File: config.mk
export PLATFORM = asap7
export DESIGN_NAME = lcd_char_driver
export DESIGN_NICKNAME = d
export VERILOG_FILES = /design/src/rtl/lcd_pkg.sv /design/src/rtl/lcd_byte_tx.sv /design/src/rtl/lcd_char_driver.sv
export SDC_FILE = /design/constraint.sdc
export NUM_CORES = 1
export LEC_CHECK = 0
export BUFFER_PORTS_ARGS = -buffer_cell BUFx2_ASAP7_75t_R
export CORE_ASPECT_RATIO = 0.5
export CORE_UTILIZATION = 35
export CORNER = TC
export DETAILED_ROUTE_END_ITERATION = 7
export GPL_TIMING_DRIVEN = 0
export MAX_ROUTING_LAYER = M5
export PLACE_DENSITY = 0.62
export SETUP_SLACK_MARGIN = 50.0
export SYNTH_ARGS = -nofsm -noshare
export SYNTH_HDL_FRONTEND = slang
export SYNTH_SLANG_ARGS = --single-unit
File: constraint.sdc
# times in ps, capacitances in fF
create_clock -name CLK -period 650 [get_ports CLK]
set_input_delay 65 -clock CLK [delete_from_list [all_inputs] [get_ports CLK]]
set_output_delay 65 -clock CLK [all_outputs]
set_load 5 [all_outputs]
File: src/rtl/lcd_pkg.sv
// ---------------------------------------------------------------------------
// lcd_pkg
// Shared constants and state encodings for the HD44780 character LCD driver.
//   - HD44780 command bytes used by the init and refresh sequences
//   - frame buffer geometry and sequence index limits
//   - top-level and byte-transfer state encodings
//   - init_cmd(): maps an init sequence index to its command byte
// ---------------------------------------------------------------------------
package lcd_pkg;

    // HD44780 command bytes
    localparam logic [7:0] CMD_FUNC_SET = 8'h38;  // 8-bit bus, 2 lines, 5x8 font
    localparam logic [7:0] CMD_DISP_ON  = 8'h0C;  // display on, cursor off
    localparam logic [7:0] CMD_CLEAR    = 8'h01;  // clear display (slow command)
    localparam logic [7:0] CMD_ENTRY    = 8'h06;  // increment address, no shift
    localparam logic [7:0] CMD_LINE0    = 8'h80;  // DDRAM address 0x00
    localparam logic [7:0] CMD_LINE1    = 8'hC0;  // DDRAM address 0x40

    localparam logic [7:0] CHAR_SPACE   = 8'h20;

    // Frame buffer: 2 rows x 16 columns, addressed as {row, col}
    localparam int unsigned FRAME_SIZE  = 32;

    // Last index of each byte sequence
    localparam logic [5:0] INIT_LAST    = 6'd3;   // 4 init commands
    localparam logic [5:0] REFRESH_LAST = 6'd33;  // 2 address cmds + 32 chars

    typedef enum logic [1:0] {
        S_PWR,
        S_INIT,
        S_IDLE,
        S_REFRESH
    } top_state_t;

    typedef enum logic [1:0] {
        B_IDLE,
        B_SETUP,
        B_EN,
        B_WAIT
    } byte_state_t;

    function automatic logic [7:0] init_cmd(input logic [1:0] idx);
        logic [7:0] cmd;
        case (idx)
            2'd0:    cmd = CMD_FUNC_SET;
            2'd1:    cmd = CMD_DISP_ON;
            2'd2:    cmd = CMD_CLEAR;
            default: cmd = CMD_ENTRY;
        endcase
        return cmd;
    endfunction

endpackage

File: src/rtl/lcd_byte_tx.sv
// ---------------------------------------------------------------------------
// lcd_byte_tx
// Sends one byte to an HD44780 panel over the 8-bit parallel bus:
// setup (EN low), enable pulse (EN high), then an execution wait (EN low).
// The clear-display command gets the long wait, everything else the short one.
//
// Ports:
//   clk, rst_n   clock and asynchronous active-low reset
//   start        load rs/data and begin a new byte (accepted in idle or on
//                the done cycle so bytes can run back to back)
//   rs, data     register select and byte to send
//   done         one-cycle pulse during the last wait cycle of the byte
//   lcd_data     panel data bus, held from start until the next start
//   lcd_rs       panel register select, held like lcd_data
//   lcd_en       panel enable strobe
// ---------------------------------------------------------------------------
module lcd_byte_tx
    import lcd_pkg::*;
#(
    parameter int unsigned SETUP_CYC = 2,
    parameter int unsigned EN_CYC    = 12,
    parameter int unsigned EXEC_CYC  = 2000,
    parameter int unsigned CLEAR_CYC = 82000
) (
    input  logic       clk,
    input  logic       rst_n,
    input  logic       start,
    input  logic       rs,
    input  logic [7:0] data,
    output logic       done,
    output logic [7:0] lcd_data,
    output logic       lcd_rs,
    output logic       lcd_en
);

    byte_state_t state_q, state_d;
    logic [31:0] cnt_q, cnt_d;
    logic [7:0]  data_q, data_d;
    logic        rs_q, rs_d;
    logic        en_q, en_d;
    logic        clear_q, clear_d;
    logic [31:0] wait_last;

    // The clear command is flagged when it is loaded so the wait length is
    // known without re-decoding the held byte every cycle.
    assign wait_last = clear_q ? (CLEAR_CYC - 1) : (EXEC_CYC - 1);

    always_comb begin
        state_d = state_q;
        cnt_d   = cnt_q;
        data_d  = data_q;
        rs_d    = rs_q;
        en_d    = en_q;
        clear_d = clear_q;
        done    = 1'b0;

        case (state_q)
            B_SETUP: begin
                if (cnt_q == SETUP_CYC - 1) begin
                    state_d = B_EN;
                    cnt_d   = '0;
                    en_d    = 1'b1;
                end else begin
                    cnt_d = cnt_q + 32'd1;
                end
            end
            B_EN: begin
                if (cnt_q == EN_CYC - 1) begin
                    state_d = B_WAIT;
                    cnt_d   = '0;
                    en_d    = 1'b0;
                end else begin
                    cnt_d = cnt_q + 32'd1;
                end
            end
            B_WAIT: begin
                if (cnt_q == wait_last) begin
                    done    = 1'b1;
                    state_d = B_IDLE;
                    cnt_d   = '0;
                end else begin
                    cnt_d = cnt_q + 32'd1;
                end
            end
            default: begin
            end
        endcase

        // A start overrides the return to idle, giving gap-free byte streams.
        if (start) begin
            state_d = B_SETUP;
            cnt_d   = '0;
            data_d  = data;
            rs_d    = rs;
            en_d    = 1'b0;
            clear_d = (!rs) && (data == CMD_CLEAR);
        end
    end

    always_ff @(posedge clk or negedge rst_n) begin
        if (!rst_n) begin
            state_q <= B_IDLE;
            cnt_q   <= '0;
            data_q  <= '0;
            rs_q    <= 1'b0;
            en_q    <= 1'b0;
            clear_q <= 1'b0;
        end else begin
            state_q <= state_d;
            cnt_q   <= cnt_d;
            data_q  <= data_d;
            rs_q    <= rs_d;
            en_q    <= en_d;
            clear_q <= clear_d;
        end
    end

    assign lcd_data = data_q;
    assign lcd_rs   = rs_q;
    assign lcd_en   = en_q;

endmodule

File: src/rtl/lcd_char_driver.sv
// ---------------------------------------------------------------------------
// lcd_char_driver
// Owns a 2x16 character frame buffer and the HD44780 panel pins. After reset
// it waits for panel power-up, sends the init commands, then copies the whole
// buffer to the panel each time a refresh is requested.
//
// Ports:
//   CLK, RST     clock and asynchronous active-low reset
//   lcd_row      buffer write row (0 = top)
//   lcd_col      buffer write column
//   lcd_char     character code to write
//   lcd_we       buffer write strobe, one character per cycle, any state
//   update       refresh request; requests while busy are remembered once
//   lcd_busy     high during power-up, init and refresh
//   LCD_DATA     panel data bus
//   LCD_RS       panel register select (0 = command, 1 = data)
//   LCD_RW       panel read/write, always write
//   LCD_EN       panel enable strobe
// ---------------------------------------------------------------------------
module lcd_char_driver
    import lcd_pkg::*;
#(
    parameter int unsigned POWERON_CYC = 750000,
    parameter int unsigned SETUP_CYC   = 2,
    parameter int unsigned EN_CYC      = 12,
    parameter int unsigned EXEC_CYC    = 2000,
    parameter int unsigned CLEAR_CYC   = 82000
) (
    input  logic       CLK,
    input  logic       RST,
    input  logic       lcd_row,
    input  logic [3:0] lcd_col,
    input  logic [7:0] lcd_char,
    input  logic       lcd_we,
    input  logic       update,
    output logic       lcd_busy,
    output logic [7:0] LCD_DATA,
    output logic       LCD_RS,
    output logic       LCD_RW,
    output logic       LCD_EN
);

    top_state_t  state_q, state_d;
    logic [31:0] pwr_cnt_q, pwr_cnt_d;
    logic [5:0]  idx_q, idx_d;
    logic        pending_q, pending_d;
    logic        busy_q, busy_d;
    logic        init_started_q, init_started_d;
    logic [7:0]  frame_q [FRAME_SIZE];
    logic [7:0]  frame_d [FRAME_SIZE];

    logic        tx_start;
    logic        tx_rs;
    logic [7:0]  tx_data;
    logic        tx_done;

    logic        seq_end;
    logic        launch_refresh;
    logic        seq_refresh;
    logic [5:0]  seq_idx;
    logic [4:0]  rd_addr;

    always_comb begin
        state_d        = state_q;
        pwr_cnt_d      = pwr_cnt_q;
        idx_d          = idx_q;
        pending_d      = pending_q;
        busy_d         = busy_q;
        init_started_d = init_started_q;
        frame_d        = frame_q;
        tx_start       = 1'b0;
        tx_rs          = 1'b0;
        tx_data        = '0;
        seq_end        = 1'b0;
        launch_refresh = 1'b0;
        seq_refresh    = 1'b0;
        seq_idx        = '0;
        rd_addr        = '0;

        if (lcd_we) begin
            frame_d[{lcd_row, lcd_col}] = lcd_char;
        end

        // Requests arriving while a sequence runs collapse into one flag.
        if ((state_q != S_IDLE) && update) begin
            pending_d = 1'b1;
        end

        case (state_q)
            S_PWR: begin
                if (pwr_cnt_q == POWERON_CYC - 1) begin
                    state_d        = S_INIT;
                    pwr_cnt_d      = '0;
                    idx_d          = '0;
                    init_started_d = 1'b0;
                end else begin
                    pwr_cnt_d = pwr_cnt_q + 32'd1;
                end
            end
            S_INIT: begin
                if (!init_started_q) begin
                    init_started_d = 1'b1;
                    tx_start       = 1'b1;
                    seq_idx        = idx_q;
                end else if (tx_done) begin
                    if (idx_q == INIT_LAST) begin
                        seq_end = 1'b1;
                    end else begin
                        idx_d    = idx_q + 6'd1;
                        tx_start = 1'b1;
                        seq_idx  = idx_q + 6'd1;
                    end
                end
            end
            S_IDLE: begin
                if (update || pending_q) begin
                    launch_refresh = 1'b1;
                end
            end
            S_REFRESH: begin
                if (tx_done) begin
                    if (idx_q == REFRESH_LAST) begin
                        seq_end = 1'b1;
                    end else begin
                        idx_d       = idx_q + 6'd1;
                        tx_start    = 1'b1;
                        seq_refresh = 1'b1;
                        seq_idx     = idx_q + 6'd1;
                    end
                end
            end
            default: begin
                state_d = S_PWR;
            end
        endcase

        // At the end of a sequence a remembered request chains straight into
        // a refresh so busy never dips between the two.
        if (seq_end) begin
            if (pending_q || update) begin
                launch_refresh = 1'b1;
            end else begin
                state_d = S_IDLE;
                busy_d  = 1'b0;
            end
        end

        if (launch_refresh) begin
            state_d     = S_REFRESH;
            idx_d       = '0;
            pending_d   = 1'b0;
            busy_d      = 1'b1;
            tx_start    = 1'b1;
            seq_refresh = 1'b1;
            seq_idx     = '0;
        end

        // Refresh order: line-0 address, 16 chars, line-1 address, 16 chars.
        // The 5-bit subtraction wraps so indices 18..33 land on 16..31.
        if (tx_start) begin
            if (!seq_refresh) begin
                tx_rs   = 1'b0;
                tx_data = init_cmd(seq_idx[1:0]);
            end else if (seq_idx == 6'd0) begin
                tx_rs   = 1'b0;
                tx_data = CMD_LINE0;
            end else if (seq_idx <= 6'd16) begin
                rd_addr = seq_idx[4:0] - 5'd1;
                tx_rs   = 1'b1;
                tx_data = frame_q[rd_addr];
            end else if (seq_idx == 6'd17) begin
                tx_rs   = 1'b0;
                tx_data = CMD_LINE1;
            end else begin
                rd_addr = seq_idx[4:0] - 5'd2;
                tx_rs   = 1'b1;
                tx_data = frame_q[rd_addr];
            end
        end
    end

    always_ff @(posedge CLK or negedge RST) begin
        if (!RST) begin
            state_q        <= S_PWR;
            pwr_cnt_q      <= '0;
            idx_q          <= '0;
            pending_q      <= 1'b0;
            busy_q         <= 1'b1;
            init_started_q <= 1'b0;
            for (int i = 0; i < FRAME_SIZE; i++) begin
                frame_q[i] <= CHAR_SPACE;
            end
        end else begin
            state_q        <= state_d;
            pwr_cnt_q      <= pwr_cnt_d;
            idx_q          <= idx_d;
            pending_q      <= pending_d;
            busy_q         <= busy_d;
            init_started_q <= init_started_d;
            frame_q        <= frame_d;
        end
    end

    lcd_byte_tx #(
        .SETUP_CYC (SETUP_CYC),
        .EN_CYC    (EN_CYC),
        .EXEC_CYC  (EXEC_CYC),
        .CLEAR_CYC (CLEAR_CYC)
    ) u_byte_tx (
        .clk      (CLK),
        .rst_n    (RST),
        .start    (tx_start),
        .rs       (tx_rs),
        .data     (tx_data),
        .done     (tx_done),
        .lcd_data (LCD_DATA),
        .lcd_rs   (LCD_RS),
        .lcd_en   (LCD_EN)
    );

    assign lcd_busy = busy_q;
    assign LCD_RW   = 1'b0;

endmodule

* After elaboration in Yosys (flattened, before gate mapping)
Cells that the tools add are included.
Operators by class: add/subtract/negate cells 5, order comparisons 5, equality and inequality tests 28, mux-type cells 84, bitwise operators 3, reductions and logical operators 19
Operators with widths (number):
- 256-bit bitwise mux | 1
- 32-bit 2-to-1 mux | 5
- 32-bit case mux with 3 select lines | 1
- 8-bit binary-select mux with 5-bit select | 2
- 8-bit 2-to-1 mux | 10
- 6-bit 2-to-1 mux | 13
- 32-bit by 1-bit adder with 32-bit output, second input constant | 2
- 8-bit demux with 5-bit select | 1
- 6-bit case mux with 3 select lines | 2
- 1-bit 2-to-1 mux | 33
- 32-bit by 1-bit equality test with 1-bit output, second input constant | 1
- 32-bit by 20-bit equality test with 1-bit output, second input constant | 1
- 32-bit equality test | 1
- 32-bit by 4-bit equality test with 1-bit output, second input constant | 1
- 6-bit greater-or-equal comparator, second input constant | 3
- 2-bit 2-to-1 mux | 9
- 3-bit != test, second input constant | 6
- 5-bit NOT with 6-bit output | 3
- 17-bit 2-to-1 mux | 1
- 6-bit case mux with 2 select lines | 1
- 2-bit equality test, second input constant | 5
- 3-bit by 2-bit != test with 1-bit output, second input constant | 3
- 8-bit by 1-bit equality test with 1-bit output, second input constant | 1
- 1-bit case mux with 2 select lines | 4
- 23 further kinds | 34
Storage, ports and cells: register bits after elaboration 344

* Depth between registers and ports, before layout
Gate-level depths: netlist of the first run.
depth in word-level cells 21, mapped depth 16, depth with buffers taken out 12

* Hierarchy
A second synthesis of the first run with hierarchy kept.
Unflattened totals: cells, all modules 2098, area total of the unflattened synthesis 296.397 sq um
Modules (own cells, without submodules):
- lcd_char_driver | instances 1, cells an instance 1861, area each 260.836 sq um, seq. area each 113.345 sq um
- lcd_byte_tx | instances 1, cells an instance 237, area each 35.561 sq um, seq. area each 17.059 sq um

* Least setup slack after synthesis of the first run
OpenSTA, ideal clock, no wires.
kind reg2reg, from reg u_byte_tx.cnt_q[24], to reg u_byte_tx.cnt_q[31], library setup time 18.6 ps, arrival time 581.0 ps, data required time 631.4 ps, slack 50.5 ps, cell stages (with the launch flop) 15, path buffers 2, cells stage by stage DFFASRHQNx1 > AND4x1 > AND5x1 > NAND3x1 > OR4x2 > AO22x2 > BUFx6f > AND3x1 > BUFx6f > OR4x1 > OR4x1 > OR4x1 > OR5x1 > XOR2x2 > AND2x4
On the way: longest elaborated chain between the ends 9
Ends and longest elaborated chain:
- start: declaration | RTL line lcd_byte_tx.sv:37 | logic [31:0] cnt_q, cnt_d;
- start signal: assignment | RTL line lcd_byte_tx.sv:110 | cnt_q <= cnt_d;
- 32-bit equality test | RTL line lcd_byte_tx.sv:77 | if (cnt_q == wait_last) begin
- 1-bit 2-to-1 mux | RTL line lcd_byte_tx.sv:77
- 1-bit 2-to-1 mux | RTL line lcd_byte_tx.sv:57 | case (state_q)
- 1-bit 2-to-1 mux | RTL line lcd_char_driver.sv:105 | end else if (tx_done) begin
- 1-bit 2-to-1 mux | RTL line lcd_char_driver.sv:101 | if (!init_started_q) begin
- 1-bit case mux with 2 select lines | RTL line lcd_char_driver.sv:89 | case (state_q)
- 1-bit 2-to-1 mux | RTL line lcd_char_driver.sv:139 | if (seq_end) begin
- 1-bit 2-to-1 mux | RTL line lcd_char_driver.sv:148 | if (launch_refresh) begin
- 4-bit nonzero test (no source line) or 32-bit 2-to-1 mux (tied branches)
Parallel ways exist; a longest one is shown, timed or not. A chain may end at the register's enable or synchronous reset.

* Final worst setup path of the first run
from reg u_byte_tx.cnt_q[30], to reg u_byte_tx.data_q[4] (netlist: u_byte_tx.lcd_data[4])
On the way: longest elaborated chain between the ends 18
Ends and longest elaborated chain:
- 32-bit equality test (*) | RTL line lcd_byte_tx.sv:77
- 1-bit 2-to-1 mux (*) | RTL line lcd_byte_tx.sv:77
- 1-bit 2-to-1 mux (*) | RTL line lcd_byte_tx.sv:57
- 1-bit 2-to-1 mux | RTL line lcd_char_driver.sv:105
- 1-bit 2-to-1 mux | RTL line lcd_char_driver.sv:101
- 1-bit case mux with 2 select lines | RTL line lcd_char_driver.sv:89
- 1-bit 2-to-1 mux | RTL line lcd_char_driver.sv:139
- 6-bit 2-to-1 mux | RTL line lcd_char_driver.sv:148
- 5-bit by 2-bit subtractor with 5-bit output | RTL line lcd_char_driver.sv:175 | rd_addr = seq_idx[4:0] - 5'd2;
- 5-bit NOT with 6-bit output (implied by the code) | RTL line lcd_char_driver.sv:177 | tx_data = frame_q[rd_addr];
- 8-bit binary-select mux with 5-bit select | RTL line lcd_char_driver.sv:177
- 8-bit 2-to-1 mux (implied by the code) (2 in series) | RTL line lcd_char_driver.sv:177
- 8-bit 2-to-1 mux | RTL line lcd_char_driver.sv:171 | end else if (seq_idx == 6'd17) begin
- 8-bit 2-to-1 mux | RTL line lcd_char_driver.sv:167 | end else if (seq_idx <= 6'd16) begin
- 8-bit 2-to-1 mux | RTL line lcd_char_driver.sv:164 | end else if (seq_idx == 6'd0) begin
- 8-bit 2-to-1 mux | RTL line lcd_char_driver.sv:161 | if (!seq_refresh) begin
- 8-bit 2-to-1 mux | RTL line lcd_char_driver.sv:160 | if (tx_start) begin
- end signal: assignment | RTL line lcd_byte_tx.sv:111 | data_q <= data_d;
- end: declaration | RTL line lcd_byte_tx.sv:38 | logic [7:0] data_q, data_d;
Mark *: on every way between the ends. The rest lies on a longest branch, timed or not. The select of a mux whose other input is x is not followed.

==> out/metrics.yaml, run 1 <==
status: "completed"
rsz0062_at_grt: "yes"
syn_area_um2: 300
async_reset_ff_frac: 1.00
setup_slack_ps: 47.5
power.leakage_nw: 273
cts_made_buffers: 19
cp.arrival_ps: 677
grt.m3_usage: 0.223
fmax_mhz: 1660
nNetsFinal: 2617
synth_area_leaders: "DFFASRHQNx1 43%, AO21x1 8.5%, NAND2x1 6.3%"
grtUsagem4: 0.0413
fp.dieW_um: 43.4
multi_input_area_um2: 154
ys_types: 41
maxSlewHeadroom: 0.343
r2r-end: "u_byte_tx.lcd_data[4]$_DFFE_PN0P_"
maxCapViolCount: 0
use_m2: 0.259
powerDensity_mw_per_mm2: 4770
setup_violations: 0
worst_pin_slew_ps: 210
yosysMostFrequentCell: "DFFASRHQNx1"
via_per_inst: 8.52
grt_max_degree: 100
syn_area_per_cell_um2: 0.138
ir_worst_vdd_mv: 2.36
fp-row-count: 76
grt_pass1_vias: 19800
drt_iter0_drc: 693
path_max_fanout: 10
r2r-start: "u_byte_tx.cnt_q[30]$_DFFE_PN0P_"
total_power_mw: 1.60
areaGrowthSynthToFinish_pct: 11.8
critPathCaptureType: "flop"
ys.flop_type: "DFFASRHQNx1"
cts_root_buf: "BUFx8"
start_util: 0.354
antenna_left: 0
cts_buffer_depth: 3
synth_top_cell_area_share: 0.434
worstHoldPathType: "input pin to async pin"
syn_inst: 2173
nFillCells: 4076
die_y_um: 22.7
ys_seq_elements: 344
coreArea_um2: 849
synth_warnings: 1
postPlaceCellArea_um2: 325
fin_tns_setup_ps: 0
numPortBuffers: 27
stdcell_area_um2: 336
gp_congestion: 0.747
worstSetupEndpoint: "u_byte_tx.lcd_data[4]$_DFFE_PN0P_"
grt.busiest_layer: "M2"
place_ws_ps: 10.1
routed_wl_um: 9400
drt_pass1_iterations: 6
required_ps: 725
grt_use_total: 0.144
seqCellArea_um2: 130
die_area_um2: 986
synth_common_cells: "344 x DFFASRHQNx1, 292 x AO21x1, 215 x NAND2x1, 208 x AND2x2, 170 x OA21x2"
wl_per_cell_um: 3.35
reg2reg_slack_ps: 48
hpwlAfterDp_um: 6690
drive_gt1_frac: 0.333
vias: 23900
finalHoldViolations: 0
clk_pin_slew_ps: 18
numClockSinks: 344
synth-seq-area-share: 0.434
io_pins: 29
cp-start-kind: "flop"
cts_max_level: 1
post-route-period-util: 0.927
rr_worst_depth: 14
critical_path.startpoint: "u_byte_tx.cnt_q[30]$_DFFE_PN0P_"
clkLatencyLatePin_ps: 96
grt_overflow: 0
drcViolationCount: 0
yosysTopAreaCell: "DFFASRHQNx1"
drv_slew: 0
path_class: "flop to flop"
fin_crit_ps: 602
fin_skew_ps: 11.2
antenna_cells: 0
tritoncts: "done"
grt_pass1_wl_um: 13100
## layout by cell type (no fill, tap or decap), types with 2 or more instances in the layout
cell type    netlist  routed
BUFx16f            0      16
OR2x2             66      66
BUFx6f             3       3
AO21x1           292     291
AND2x4             1       2
BUFx3              3      42
NOR2x1           132     131
INVx3              0       4
AND2x2           208     207
XNOR2x2           10      10
OR5x1              8       8
AND3x1            72      71
OAI21x1           32      32
OA22x2             2       2
AO22x1             2       2
BUFx8              0       9
BUFx2            157     178
AO221x1           29      29
AOI21x1           26      26
AOI211x1           6       6
AOI22x1            4       4
BUFx10             0       2
OA211x2          112     112
OR3x1             79      79
NAND3x1            4       4
AND4x1            20      20
DFFASRHQNx1      344     344
BUFx24             0       4
OA221x2            2       2
OA21x2           170     170
INVx1             85      85
TIEHIx1            1     344
AND5x1            11      10
XOR2x2            28      28
NAND2x1          215     214
OR4x1             35      35
AO32x1             5       5
## cell families after synthesis
family                 after synthesis  synth area share
buffers and inverters              248            0.0528
AND/OR/NAND/NOR                    852             0.254
other                                2          0.000291
flip-flops                         344             0.434
XOR/XNOR                            38            0.0203
AO/OA/AOI/OAI                      689             0.238
## final cells by class
class / count / area share
tie cells: 345 / 0.0450
multi-input cells: 1579 / 0.460
repair buffers: 63 / 0.0195
clock inverters: 6 / 0.00161
flip-flops and latches: 344 / 0.389
clock buffers: 28 / 0.0211
well taps: 191 / 0.0166
inverters: 85 / 0.0111
plain buffers: 163 / 0.0368
## flip-flops by register name, indices dropped and copies added, names as in the netlist, 2 cells and up
| signal | flops |
|---|---|
| u_byte_tx.cnt_q | 32 |
| pwr_cnt_q | 32 |
| u_byte_tx.state_q | 2 |
| u_byte_tx.lcd_data | 8 |
| idx_q | 6 |
| frame_q | 256 |
| state_q | 2 |
## power by group
part,switching [mW],internal [mW]
clock,0.225,0.231
sequential,0.103,0.656
combinational,0.160,0.227
total,0.488,1.11
## repair_timing
action | 4_1_cts | 5_1_grt
endpoints found under the hold margin | 29 | 0
pin swaps | 4 | 12
setup buffers | 11 | 15
setup endpoints to repair | 12 | 11
hold buffers | 6 | 0
gates resized for setup | 9 | 10
## worst min-delay path by stage
stage | start | end | slack, ps | cells past startpoint
finish | RST | frame_q[17]$_DFFE_PN0P_ | 7 | 3
global route | RST | frame_q[17]$_DFFE_PN0P_ | 5 | 3
CTS | RST | frame_q[17]$_DFFE_PN0P_ | 5 | 3
detailed placement | frame_q[20]$_DFFE_PN0P_ | frame_q[20]$_DFFE_PN0P_ | 59 | 1
global placement | frame_q[20]$_DFFE_PN0P_ | frame_q[20]$_DFFE_PN0P_ | 58 | 1
floorplan | RST | frame_q[101]$_DFFE_PN1P_ | 38 | 0
## layer usage
layer	vias to the layer above	wire, um
M7	-	0
M6	0	0
M5	0	266
M4	236	1360
M3	2051	4420
M2	13600	3350
M1	8010	-
## metrics by stage
stage | instances | hold WS (ps) | util
floorplan | 2516 | 38.3 | -
global placement | 2734 | 57.7 | 0.380
detailed placement | 2738 | 59.1 | 0.382
CTS | 2789 | 5.23 | 0.393
global route | 2804 | 5.00 | 0.395
finish | 2804 | 6.87 | 0.395
## worst max-delay path, cell delays in order (launching register included)
cell         delay (ps)
DFFASRHQNx1          70
AND4x1               35
AND5x1               49
AND3x1               45
AND5x1               50
OAI21x1              22
AND2x2               34
BUFx2                35
BUFx2                45
BUFx3                43
OA211x2              39
OR3x1                31
AO21x1               29
AO21x1               29
AOI21x1              13
(Power assumes the default switching activity.)
==> run 2: changes to the inputs <==
- CTS_BUF_LIST: unset -> BUFx4_ASAP7_75t_R
==> run 2 against run 1 <==
  * Cell count grew 2.4%
  * Highest routed layer unchanged
  * Largest cell class unchanged
  * Clock-buffer cell count grew 50
  * Critical endpoint is now u_byte_tx.lcd_data[3]$_DFFE_PN0P_
  * Die area is the same
  * Critical path type unchanged
==> out/metrics.yaml, run 2 (synthesis results as in run 1) <==
critPathCaptureType: "flop"
path_max_fanout: 10
grt_overflow: 0
stdcell_area_um2: 337
multi_input_area_um2: 154
wl_m3_um: 4500
clkLatencyLatePin_ps: 112
vias: 24200
status: "completed"
required_ps: 742
via_per_inst: 8.43
cp.arrival_ps: 688
total_power_mw: 1.60
drcViolationCount: 0
wl_m2_um: 3340
ir_worst_vdd_mv: 1.55
areaGrowthSynthToFinish_pct: 12.4
utilization: 0.398
p_switching_mw: 0.502
antenna_cells: 0
maxCapViolCount: 0
cp-start-kind: "flop"
hold_slack_ps: 6.14
powerDensity_mw_per_mm2: 4750
drt_iter0_drc: 831
critPathMaxStageDelay_ps: 70
grt_use_total: 0.147
maxSlewHeadroom: 0.351
sequentialPowerShare: 0.473
reg2reg_slack_ps: 54
place_ws_ps: 10.1
routed_wl_um: 9520
drt_pass1_iterations: 4
nFillCells: 4132
seqCellArea_um2: 130
grt_max_degree: 100
layout_common_cells: "344 x DFFASRHQNx1, 344 x TIEHIx1, 291 x AO21x1"
setup_violations: 0
fin_crit_ps: 596
worst_pin_slew_ps: 208
numClockSinks: 344
largest_register_ffs: 256
fmax_mhz: 1680
reg_top3: "frame_q: 256 flops, pwr_cnt_q: 32 flops, u_byte_tx.cnt_q: 32 flops"
drv_slew: 0
start_util: 0.354
grt_pass1_vias: 20200
fin_tns_setup_ps: 0
nNetsFinal: 2662
p_comb_frac: 0.242
fp.dieW_um: 43.4
clk_pin_slew_ps: 19
antenna_left: 0
fp-row-count: 76
crit_path_cell_trace: "BUFx4f, INVx1, AND4x1, OA211x2, AND5x1, OAI21x1, NAND2x1, BUFx4f, OR3x1, BUFx2, NAND2x2, BUFx3, OR3x1, NAND2x1, OA211x2, OA21x2"
gp_congestion: 0.747
worstHoldPathType: "input pin to async pin"
p_clk_frac: 0.285
setup_slack_ps: 53.7
max_flop_register: "frame_q"
p_int_mw: 1.10
die_area_um2: 986
cts_made_buffers: 58
power.leakage_nw: 272
rsz0062_at_grt: "no"
final_cells: 2871
cts_root_buf: "BUFx4"
placed_cells: 2738
tritoncts: "done"
wl_per_cell_um: 3.32
power.share.switching: 0.313
numPortBuffers: 27
postPlaceCellArea_um2: 325
slowest_stage: "DFFASRHQNx1"
grt_pass1_wl_um: 13400
drive_gt1_frac: 0.350
cts_max_level: 2
coreArea_um2: 849
path_class: "flop to flop"
fin_skew_ps: 8.67
cts_buffer_depth: 3
io_pins: 29
dr_wl_m4_um: 1460
die_y_um: 22.7
post-route-period-util: 0.917
hpwlAfterDp_um: 6690
finalHoldViolations: 0
run 2: final cells by class:
class                           count  share of cell area
Clock buffer                       78              0.0236
Tap cell                          191              0.0165
Tie cell                          345              0.0447
Multi-Input combinational cell   1579               0.457
Clock inverter                     17             0.00307
Inverter                           85              0.0110
Buffer                            163              0.0367
Sequential cell                   344               0.386
Timing Repair Buffer               69              0.0205
run 2: power groups by stage:
stage | clock [mW] | sequential (mW) | combinational, mW
detailed placement | 0 | 0.770 | 0.379
floorplan | 0 | 0.742 | 0.324
finish | 0.457 | 0.759 | 0.388
CTS | 0.460 | 0.757 | 0.382
global placement | 0 | 0.778 | 0.372
global route | 0.484 | 0.763 | 0.402
run 2: worst paths after layout:
path	to	depth (start not counted)	from
setup / recovery	u_byte_tx.lcd_data[3]$_DFFE_PN0P_	16	u_byte_tx.clear_q$_DFFE_PN0P_
hold / removal	frame_q[63]$_DFFE_PN0P_	4	RST
hold reg to reg	frame_q[20]$_DFFE_PN0P_	1	frame_q[20]$_DFFE_PN0P_
max in group asynchronous	lcd_busy$_DFFE_PN1P_	5	RST
min in group CLK	frame_q[55]$_DFFE_PN0P_	4	lcd_char[7]
setup reg to reg	u_byte_tx.lcd_data[3]$_DFFE_PN0P_	16	u_byte_tx.clear_q$_DFFE_PN0P_
run 2: per-layer routing:
| metal | global-route usage | part of all wire |
|---|---|---|
| M7 | - | 0 |
| M6 | - | 0 |
| M5 | 0.0173 | 0.023 |
| M4 | 0.0369 | 0.15 |
| M3 | 0.228 | 0.47 |
| M2 | 0.269 | 0.35 |
run 2: what timing repair did:
item / in CTS / in global routing
setup buffers: 12 / 10
setup endpoints to repair: 12 / 11
pin swaps: 4 / 5
gates cloned: 0 / 0
resized for setup: 10 / 14
hold endpoints to repair: 55 / 1
hold buffers: 15 / 1
run 2: critical path: cells and delay by family, from the launching register on:
kind | cells | cell delay [ps]
and+or+nand+nor | 7 | 223
buffers and inverters | 5 | 162
AOI/OAI and AO/OA | 4 | 112
DFF | 1 | 70
